--- src/rtl/s_aes_pkg.sv ---
// Shared S-AES constants: FSM encodings, field reduction term,
// nibble positions within a 16-bit state word, and the x2 helper.
package s_aes_pkg;

  localparam logic [1:0] ST_IDLE = 2'd0;
  localparam logic [1:0] ST_COL0 = 2'd1;
  localparam logic [1:0] ST_COL1 = 2'd2;
  localparam logic [1:0] ST_DONE = 2'd3;

  localparam logic [3:0] GF_POLY_LO = 4'h3;

  localparam int S00_HI = 15;
  localparam int S10_HI = 11;
  localparam int S01_HI = 7;
  localparam int S11_HI = 3;

  function automatic logic [3:0] gf_x2(input logic [3:0] x);
    gf_x2 = {x[2:0], 1'b0} ^ (x[3] ? GF_POLY_LO : 4'h0);
  endfunction

endpackage

--- src/rtl/inv_mixcol_seq_if.sv ---
// Valid/ready bundle carrying state words into and out of
// the inverse MixColumns stage.
interface inv_mixcol_seq_if;

  logic        in_valid;
  logic        in_ready;
  logic [15:0] in_state;
  logic        in_bypass;
  logic        out_valid;
  logic        out_ready;
  logic [15:0] out_state;

  modport slave (
    input  in_valid, in_state, in_bypass, out_ready,
    output in_ready, out_valid, out_state
  );

  modport master (
    output in_valid, in_state, in_bypass, out_ready,
    input  in_ready, out_valid, out_state
  );

endinterface

--- src/rtl/inv_mixcol_seq_gf.sv ---
// GF(2^4) constant multipliers, polynomial x^4+x+1.
// gf9 computes 9*x as x ^ 8*x.
module gf2
  import s_aes_pkg::*;
(
  input  logic [3:0] a,
  output logic [3:0] y
);

  assign y = gf_x2(a);

endmodule

module gf9
  import s_aes_pkg::*;
(
  input  logic [3:0] a,
  output logic [3:0] y
);

  assign y = a ^ gf_x2(gf_x2(gf_x2(a)));

endmodule

--- src/rtl/inv_mixcol_seq.sv ---
// Sequential S-AES inverse MixColumns: one column per cycle
// through a shared {9,2;2,9} datapath, valid/ready on both sides.
module inv_mixcol_seq
  import s_aes_pkg::*;
(
  input  logic                   clk,
  input  logic                   rst_n,
  inv_mixcol_seq_if.slave        bus
);

  logic [1:0]  state_q, state_d;
  logic [15:0] work_q, work_d;
  logic [15:0] out_q, out_d;

  logic        col1;
  logic [3:0]  a, b;
  logic [3:0]  a9, a2, b9, b2;
  logic [7:0]  res;

  // Column mux: COL1 feeds s01/s11, otherwise s00/s10.
  assign col1 = (state_q == ST_COL1);
  assign a    = col1 ? work_q[S01_HI -: 4] : work_q[S00_HI -: 4];
  assign b    = col1 ? work_q[S11_HI -: 4] : work_q[S10_HI -: 4];

  gf9 u_a9 (.a(a), .y(a9));
  gf2 u_a2 (.a(a), .y(a2));
  gf9 u_b9 (.a(b), .y(b9));
  gf2 u_b2 (.a(b), .y(b2));

  assign res = {a9 ^ b2, a2 ^ b9};

  always_comb begin
    state_d = state_q;
    work_d  = work_q;
    out_d   = out_q;
    unique case (1'b1)
      state_q == ST_IDLE: begin
        if (bus.in_valid) begin
          work_d = bus.in_state;
          if (bus.in_bypass) begin
            out_d   = bus.in_state;
            state_d = ST_DONE;
          end else begin
            state_d = ST_COL0;
          end
        end
      end
      state_q == ST_COL0: begin
        out_d[15:8] = res;
        state_d     = ST_COL1;
      end
      state_q == ST_COL1: begin
        out_d[7:0] = res;
        state_d    = ST_DONE;
      end
      state_q == ST_DONE: begin
        if (bus.out_ready) state_d = ST_IDLE;
      end
      default: state_d = ST_IDLE;
    endcase
  end

  always_ff @(posedge clk or negedge rst_n) begin
    if (!rst_n) begin
      state_q <= ST_IDLE;
      work_q  <= 16'h0000;
      out_q   <= 16'h0000;
    end else begin
      state_q <= state_d;
      work_q  <= work_d;
      out_q   <= out_d;
    end
  end

  assign bus.in_ready  = (state_q == ST_IDLE);
  assign bus.out_valid = (state_q == ST_DONE);
  assign bus.out_state = out_q;

endmodule

--- src/flat_wrapper.sv ---
// flat-port wrapper written by rule: the top's interface ports become plain ports
module inv_mixcol_seq_flat import s_aes_pkg::*;
  (clk, rst_n, bus_in_valid, bus_in_state, bus_in_bypass, bus_out_ready, bus_in_ready, bus_out_valid, bus_out_state);
  inv_mixcol_seq_if bus_i ();
  input  logic clk;
  input  logic rst_n;
  input wire logic [$bits(bus_i.in_valid)-1:0] bus_in_valid;
  input wire logic [$bits(bus_i.in_state)-1:0] bus_in_state;
  input wire logic [$bits(bus_i.in_bypass)-1:0] bus_in_bypass;
  input wire logic [$bits(bus_i.out_ready)-1:0] bus_out_ready;
  output wire logic [$bits(bus_i.in_ready)-1:0] bus_in_ready;
  output wire logic [$bits(bus_i.out_valid)-1:0] bus_out_valid;
  output wire logic [$bits(bus_i.out_state)-1:0] bus_out_state;
  assign bus_i.in_valid = bus_in_valid;
  assign bus_i.in_state = bus_in_state;
  assign bus_i.in_bypass = bus_in_bypass;
  assign bus_i.out_ready = bus_out_ready;
  assign bus_in_ready = bus_i.in_ready;
  assign bus_out_valid = bus_i.out_valid;
  assign bus_out_state = bus_i.out_state;
  inv_mixcol_seq u_core (.clk(clk), .rst_n(rst_n), .bus(bus_i));
endmodule
--- config.mk ---
export PLATFORM = asap7
export DESIGN_NAME = inv_mixcol_seq_flat
export DESIGN_NICKNAME = d
export VERILOG_FILES = /design/src/rtl/s_aes_pkg.sv /design/src/rtl/inv_mixcol_seq_if.sv /design/src/rtl/inv_mixcol_seq_gf.sv /design/src/rtl/inv_mixcol_seq.sv /design/src/flat_wrapper.sv
export SDC_FILE = /design/constraint.sdc
export NUM_CORES = 1
export LEC_CHECK = 0
export CAP_MARGIN = 20
export CELL_PAD_IN_SITES_DETAIL_PLACEMENT = 1
export CELL_PAD_IN_SITES_GLOBAL_PLACEMENT = 1
export CORE_ASPECT_RATIO = 1.2
export CORE_MARGIN = 1.2
export CORE_UTILIZATION = 50
export CORNER = TC
export CTS_CLUSTER_SIZE = 8
export DETAILED_ROUTE_END_ITERATION = 16
export DONT_BUFFER_PORTS = 1
export PLACE_DENSITY = 0.86
export SLEW_MARGIN = 20
export SYNTH_ARGS = -nofsm -noshare
export SYNTH_HDL_FRONTEND = slang
export SYNTH_SLANG_ARGS = --single-unit
--- constraint.sdc ---
# times in ps, capacitances in fF
create_clock -name clk -period 230 [get_ports clk]
set_input_delay 11.5 -clock clk [delete_from_list [all_inputs] [get_ports clk]]
set_output_delay 11.5 -clock clk [all_outputs]
set_load 1 [all_outputs]
==> results of run 1 <==
## path summary, 6_finish.rpt
path / startpoint / endpoint / slack [ps] / depth (start not counted)
setup / recovery: u_core.state_q[1]$_DFFE_PN0P_ / u_core.bus.out_state[10]$_DFFE_PN0P_ / 5 / 5
hold / removal: bus_in_bypass / u_core.state_q[1]$_DFFE_PN0P_ / 2 / 3
setup reg to reg: u_core.state_q[1]$_DFFE_PN0P_ / u_core.bus.out_state[10]$_DFFE_PN0P_ / 5 / 5
hold reg to reg: u_core.bus.out_state[3]$_DFFE_PN0P_ / u_core.bus.out_state[3]$_DFFE_PN0P_ / 75 / 2
max in group asynchronous: rst_n / u_core.work_q[4]$_DFFE_PN0P_ / 177 / 3
min in group asynchronous: rst_n / u_core.bus.out_state[13]$_DFFE_PN0P_ / 8 / 3
## worst reg2reg max path, stage delays in order, from the launching register on
cell and delay [ps]:
DFFASRHQNx1 66, BUFx3 26, BUFx3 24, AND3x1 36, AO22x1 27, AO221x1 28
## power breakdown
part | internal, mW | switching (mW) | total [mW]
registers | 0.309 | 0.0731 | 0.382
logic | 0.375 | 0.277 | 0.652
clock network | 0.0367 | 0.0537 | 0.0904
## cell families (layout without fill, tap and decap cells)
logic type	count (synthesis)	count (layout)
xor gates and xnor gates	16	16
DFF	34	34
AOI/OAI and AO/OA	49	49
other	1	34
buffers and inverters	30	95
and+or+nand+nor	44	45
## placed cells by master, fill, tap and decap left out, types with 5 or more instances in the layout
master,instances
AO221x1,8
INVx1,18
XNOR2x2,8
AO21x1,23
DFFASRHQNx1,34
NOR2x1,17
AND3x1,9
BUFx3,7
BUFx2,66
AND2x2,6
AOI22x1,5
XOR2x2,8
TIEHIx1,34
## layout make-up
| class | instances | share of cell area |
|---|---|---|
| flip-flops and latches | 34 | 0.3667 |
| tie cells | 34 | 0.04231 |
| clock buffers | 6 | 0.01535 |
| well taps | 58 | 0.04811 |
| repair buffers | 69 | 0.1472 |
| multi-input cells | 110 | 0.3542 |
| inverters | 20 | 0.02613 |
## flip-flops by register name, summed over array words and instances, names as in the netlist
signal,flops
u_core.bus.out_state,16
u_core.state_q,2
u_core.work_q,16
## timing repair
action / 4_1_cts / 5_1_grt
gates cloned: 0 / 1
endpoints found under the hold margin: 68 / 14
setup buffers: 2 / 0
pin swaps: 0 / 1
resized for setup: 0 / 1
endpoints found under the setup margin: 1 / 4
hold buffers: 56 / 5
## routing by layer
metal	vias up	global-route usage	wire, um
M5	0	0.03287	34
M4	38	0.02447	55
M3	146	0.2076	390
M1	760	-	-
M2	1145	0.1545	214
M6	0	0	0
M7	-	0	0
## per-stage QoR
step | total power, mW | hold slack, ps | cells
finish | 1.125 | 2.438 | 331
global route | 1.164 | 1.612 | 331
CTS | 1.107 | 0.4922 | 325
detailed placement | 0.9421 | -8.818 | 261
global placement | 0.9309 | -8.839 | 261
floorplan | 0.8874 | -9.663 | 207
==> flow_summary.json, run 1 <==
{
  "cap_violations": 0,
  "async_reset_ff_frac": 1.000,
  "cts_buffers": 5,
  "gp_congestion": 0.5044,
  "numPortBuffers": 0,
  "path_delay_family": "flip-flops",
  "multi_input_area_um2": 12.45,
  "dr_total_vias": 2089,
  "crit_fanout": 6,
  "grt_pass1_wl_um": 1056,
  "crit_arrival_ps": 257,
  "cts_sinks": 34,
  "drv_slew": 0,
  "cts.clk_slew.worst_paths_ps": 30,
  "start_util": 0.5250,
  "synthTopCellsByCount": "DFFASRHQNx1 (34), AO21x1 (23), INVx1 (18)",
  "clk_latency_ps": 51,
  "yosys.area_share.adder": 0,
  "finalCritPeriodShare": 0.9780,
  "cts_tree": "done",
  "synth_flop_cell": "DFFASRHQNx1",
  "cp_common_cell": "BUFx3",
  "dieArea_um2": 96.57,
  "rsz0062_at_grt": "false",
  "track_usage": 0.08719,
  "fin_util": 0.6705,
  "synth-simple-area-share": 0.1525,
  "drc": 0,
  "area_delta_synth_final_pct": 27.70,
  "slowest_stage": "DFFASRHQNx1",
  "synth_top_area_share": 0.4682,
  "crit_type": "register to register",
  "ff_latch_area_um2": 12.89,
  "synth_area_leader_cell": "DFFASRHQNx1",
  "synth_comb_area_leader": "compound AO/OA/AOI/OAI gates",
  "first_pass_iters": 4,
  "clockRootBuffer": "BUFx2",
  "netlist_instances": 174,
  "endpoint_kind": "register",
  "drive_gt1_frac": 0.4249,
  "tns_ps": 0,
  "holdCritPathClass": "input pin to register",
  "worstMarginPinSlew_ps": 159.4,
  "ys_warn_count": 1,
  "status": "completed",
  "wire_per_inst_um": 2.097,
  "dr.first_iter.drc_count": 67,
  "wl_um": 694,
  "cpPeakStageDelay_ps": 66,
  "synth_cell_types": 27,
  "fillCellCount": 421,
  "fin_nets": 295,
  "synth_area_per_cell_um2": 0.1582,
  "io_pins": 39,
  "antennaDiodeCount": 0,
  "vias_per_cell": 6.311,
  "max_freq_mhz": 4446,
  "ys_ff_latch": 34,
  "pre_cts_ws_ps": 20.37,
  "grt-ovfl-total": 0,
  "chipHeight_um": 10.53,
  "grt_pass1_vias": 2081,
  "power_leakage_nw": 21.71,
  "power.density_mw_per_mm2": 32010,
  "grt_max_degree": 35,
  "place_area_um2": 29.86,
  "relSlewSlack": 0.5017,
  "final_antenna_net_count": 0,
  "synthXorXnorAreaFrac": 0.09322,
  "finalClockSkew_ps": 4.834,
  "synth.area.top_cells": "DFFASRHQNx1 (47%), AO21x1 (7.3%), NOR2x1 (5.4%)",
  "dp_hpwl_um": 444.2,
  "clk_path_buf_depth": 2,
  "setup_viol": 0,
  "yosysSeqAreaShare": 0.4682,
  "peakVddDrop_mv": 6.626,
  "synth-compound-area-share": 0.2029,
  "yosys.cell_count.top_type": "DFFASRHQNx1",
  "worstPathCellList": "BUFx3 > BUFx3 > AND3x1 > AO22x1 > AO221x1",
  "final_hold_viol_count": 0,
  "syn_area_um2": 27.53,
  "post-route-min-period_ps": 224.9,
  "fin_area_um2": 35.15,
  "cp.required_ps": 262,
  "critPathBufInv": 2,
  "cts.htree.levels": 2,
  "critPathLaunchType": "register",
  "final.setup.worst_slack_ps": 5.056,
  "rows": 29,
  "core_um2": 52.43,
  "dieWidth_um": 9.173
}
Power figures use the tool's default switching activity.
==> inputs of run 2 (changes only) <==
--- a/config.mk
+++ b/config.mk
@@ -10,12 +10,12 @@
 export CELL_PAD_IN_SITES_GLOBAL_PLACEMENT = 1
 export CORE_ASPECT_RATIO = 1.2
 export CORE_MARGIN = 1.2
-export CORE_UTILIZATION = 50
+export CORE_UTILIZATION = 49
 export CORNER = TC
 export CTS_CLUSTER_SIZE = 8
 export DETAILED_ROUTE_END_ITERATION = 16
 export DONT_BUFFER_PORTS = 1
-export PLACE_DENSITY = 0.86
+export PLACE_DENSITY = 0.85
 export SLEW_MARGIN = 20
 export SYNTH_ARGS = -nofsm -noshare
 export SYNTH_HDL_FRONTEND = slang
==> run 2 against run 1 <==
  * The run now ends with negative hold slack unresolved
  * First-iteration DRC count shrank 28%
  * Die area grew 1.5%
  * Clock power grew 28%
  * Cell area grew 1.3%
  * Flip-flop and latch count is the same
  * Fmax grew 2.0%
  * Largest power group unchanged
  * Critical path type unchanged
  * Sequential share of layout area shrank 0.48 points
  * Sequential power is essentially flat
  * Critical endpoint is now u_core.work_q[7]$_DFFE_PN0P_
  * Count of clock-buffer cells in the layout grew 2
  * Register-to-register slack gained 4 ps
==> flow_summary.json, run 2 (synthesis gave the netlist of run 1 again) <==
{
  "endpoint_kind": "register",
  "cts_sinks": 34,
  "cp.required_ps": 266,
  "area_delta_synth_final_pct": 29.40,
  "final_hold_viol_count": 1,
  "max_freq_mhz": 4535,
  "track_usage": 0.08802,
  "gp_congestion": 0.4957,
  "rsz0062_at_grt": "false",
  "worstPathCellList": "BUFx6f > AND3x4 > NOR2x1 > AO21x1",
  "pre_cts_ws_ps": 1.483,
  "grt-ovfl-total": 0,
  "drive_gt1_frac": 0.4368,
  "wire_per_inst_um": 2.018,
  "hold_path_depth": 3,
  "finalClockSkew_ps": 6.234,
  "dp_hpwl_um": 450.3,
  "worstMarginPinSlew_ps": 85.44,
  "crit_arrival_ps": 256,
  "p_total_mw": 1.095,
  "crit_type": "register to register",
  "power.density_mw_per_mm2": 30740,
  "cpPeakStageDelay_ps": 82,
  "rows": 29,
  "start_util": 0.5208,
  "grt_pass1_wl_um": 1065,
  "setup_viol": 0,
  "slowest_stage": "DFFASRHQNx1",
  "drv_slew": 0,
  "dr.first_iter.drc_count": 48,
  "clk_path_buf_depth": 2,
  "relSlewSlack": 0.7330,
  "cts.clk_slew.worst_paths_ps": 33,
  "cap_violations": 0,
  "clockRootBuffer": "BUFx2",
  "mostFrequentLayoutCells": "BUFx2 (72), DFFASRHQNx1 (34), TIEHIx1 (34)",
  "first_pass_iters": 4,
  "chipHeight_um": 10.61,
  "fin_nets": 297,
  "finalCritPeriodShare": 0.9587,
  "grt_max_degree": 33,
  "final_antenna_net_count": 0,
  "clk_latency_ps": 53,
  "dieWidth_um": 9.242,
  "peakVddDrop_mv": 6.283,
  "status": "finished with violations",
  "dr_total_vias": 2050,
  "antennaDiodeCount": 0,
  "reg2regPathDepth": 4,
  "io_pins": 39,
  "post-route-min-period_ps": 220.5,
  "holdCritPathClass": "input pin to register",
  "grt_pass1_vias": 2059,
  "cts.htree.levels": 2,
  "worst_hold_slack_ps": -1.309,
  "cts_tree": "done",
  "core_um2": 52.85,
  "dieArea_um2": 98.06,
  "fillCellCount": 411,
  "wl_um": 676,
  "critPathLaunchType": "register",
  "power_leakage_nw": 22.43,
  "cts_buffers": 5,
  "violations": "negative hold slack",
  "fin_util": 0.6739,
  "crit_fanout": 32,
  "r2r_setup_slack_ps": 9,
  "vias_per_cell": 6.119,
  "drc": 0,
  "numPortBuffers": 0,
  "layout_commonest_cell": "BUFx2",
  "final.setup.worst_slack_ps": 9.495
}
==> run 2: through the flow <==
stage | std cells | setup TNS (ps) | cell area [um2]
2_1_floorplan | 207 | 0 | 28.97
3_3_place_gp | 259 | 0 | 29.68
3_5_place_dp | 259 | 0 | 29.68
4_1_cts | 331 | -0.7623 | 35.25
5_1_grt | 335 | 0 | 35.62
6_report | 335 | 0 | 35.62
==> run 2: metal layers <==
| metal | up-vias | part of all wire | wire (um) | GRT usage |
|---|---|---|---|---|
| M1 | 764 | - | - | - |
| M2 | 1139 | 0.30 | 201 | 0.1492 |
| M3 | 118 | 0.58 | 393 | 0.2117 |
| M4 | 29 | 0.071 | 48 | 0.03073 |
| M5 | 0 | 0.047 | 32 | 0.03195 |
| M6 | 0 | 0 | 0 | 0 |
| M7 | - | 0 | 0 | 0 |
==> run 2: path summary, 6_finish.rpt <==
path                                                startpoint                             endpoint
setup reg to reg                 u_core.state_q[0]$_DFFE_PN0P_         u_core.work_q[7]$_DFFE_PN0P_
hold / removal                                    bus_in_valid        u_core.state_q[1]$_DFFE_PN0P_
max in group asynchronous                                rst_n        u_core.work_q[11]$_DFFE_PN0P_
hold reg to reg            u_core.bus.out_state[3]$_DFFE_PN0P_  u_core.bus.out_state[3]$_DFFE_PN0P_
min in group asynchronous                                rst_n        u_core.state_q[0]$_DFFE_PN0P_
setup / recovery                 u_core.state_q[0]$_DFFE_PN0P_         u_core.work_q[7]$_DFFE_PN0P_
==> run 2: where the power goes <==
part / switching [mW] / total (mW) / internal, mW
clock network: 0.0577 / 0.116 / 0.0588
registers: 0.0751 / 0.384 / 0.309
logic: 0.256 / 0.594 / 0.338
total: 0.389 / 1.09 / 0.706
==> run 2: layout make-up <==
| cell class | count | area, um2 | share of cell area |
|---|---|---|---|
| Clock buffer | 8 | 0.8165 | 0.02292 |
| Inverter | 20 | 0.9331 | 0.02620 |
| Multi-Input combinational cell | 109 | 12.35 | 0.3467 |
| Sequential cell | 34 | 12.89 | 0.3619 |
| Tap cell | 58 | 1.691 | 0.04748 |
| Tie cell | 34 | 1.487 | 0.04175 |
| Timing Repair Buffer | 72 | 5.453 | 0.1531 |
==> run 2: critical path, delay by kind of cell (launching register included) <==
kind | cells | cell delay [ps]
flip-flops | 1 | 82
AO/OA/AOI/OAI | 1 | 20
buffers and inverters | 1 | 30
AND/OR/NAND/NOR | 2 | 67
==> run 2: what timing repair did <==
action / CTS / global route
endpoints found under the hold margin: 68 / 4
hold buffers: 63 / 3
gates resized for setup: 1 / 0
setup endpoints to repair: 5 / 1
setup buffers: 1 / 1
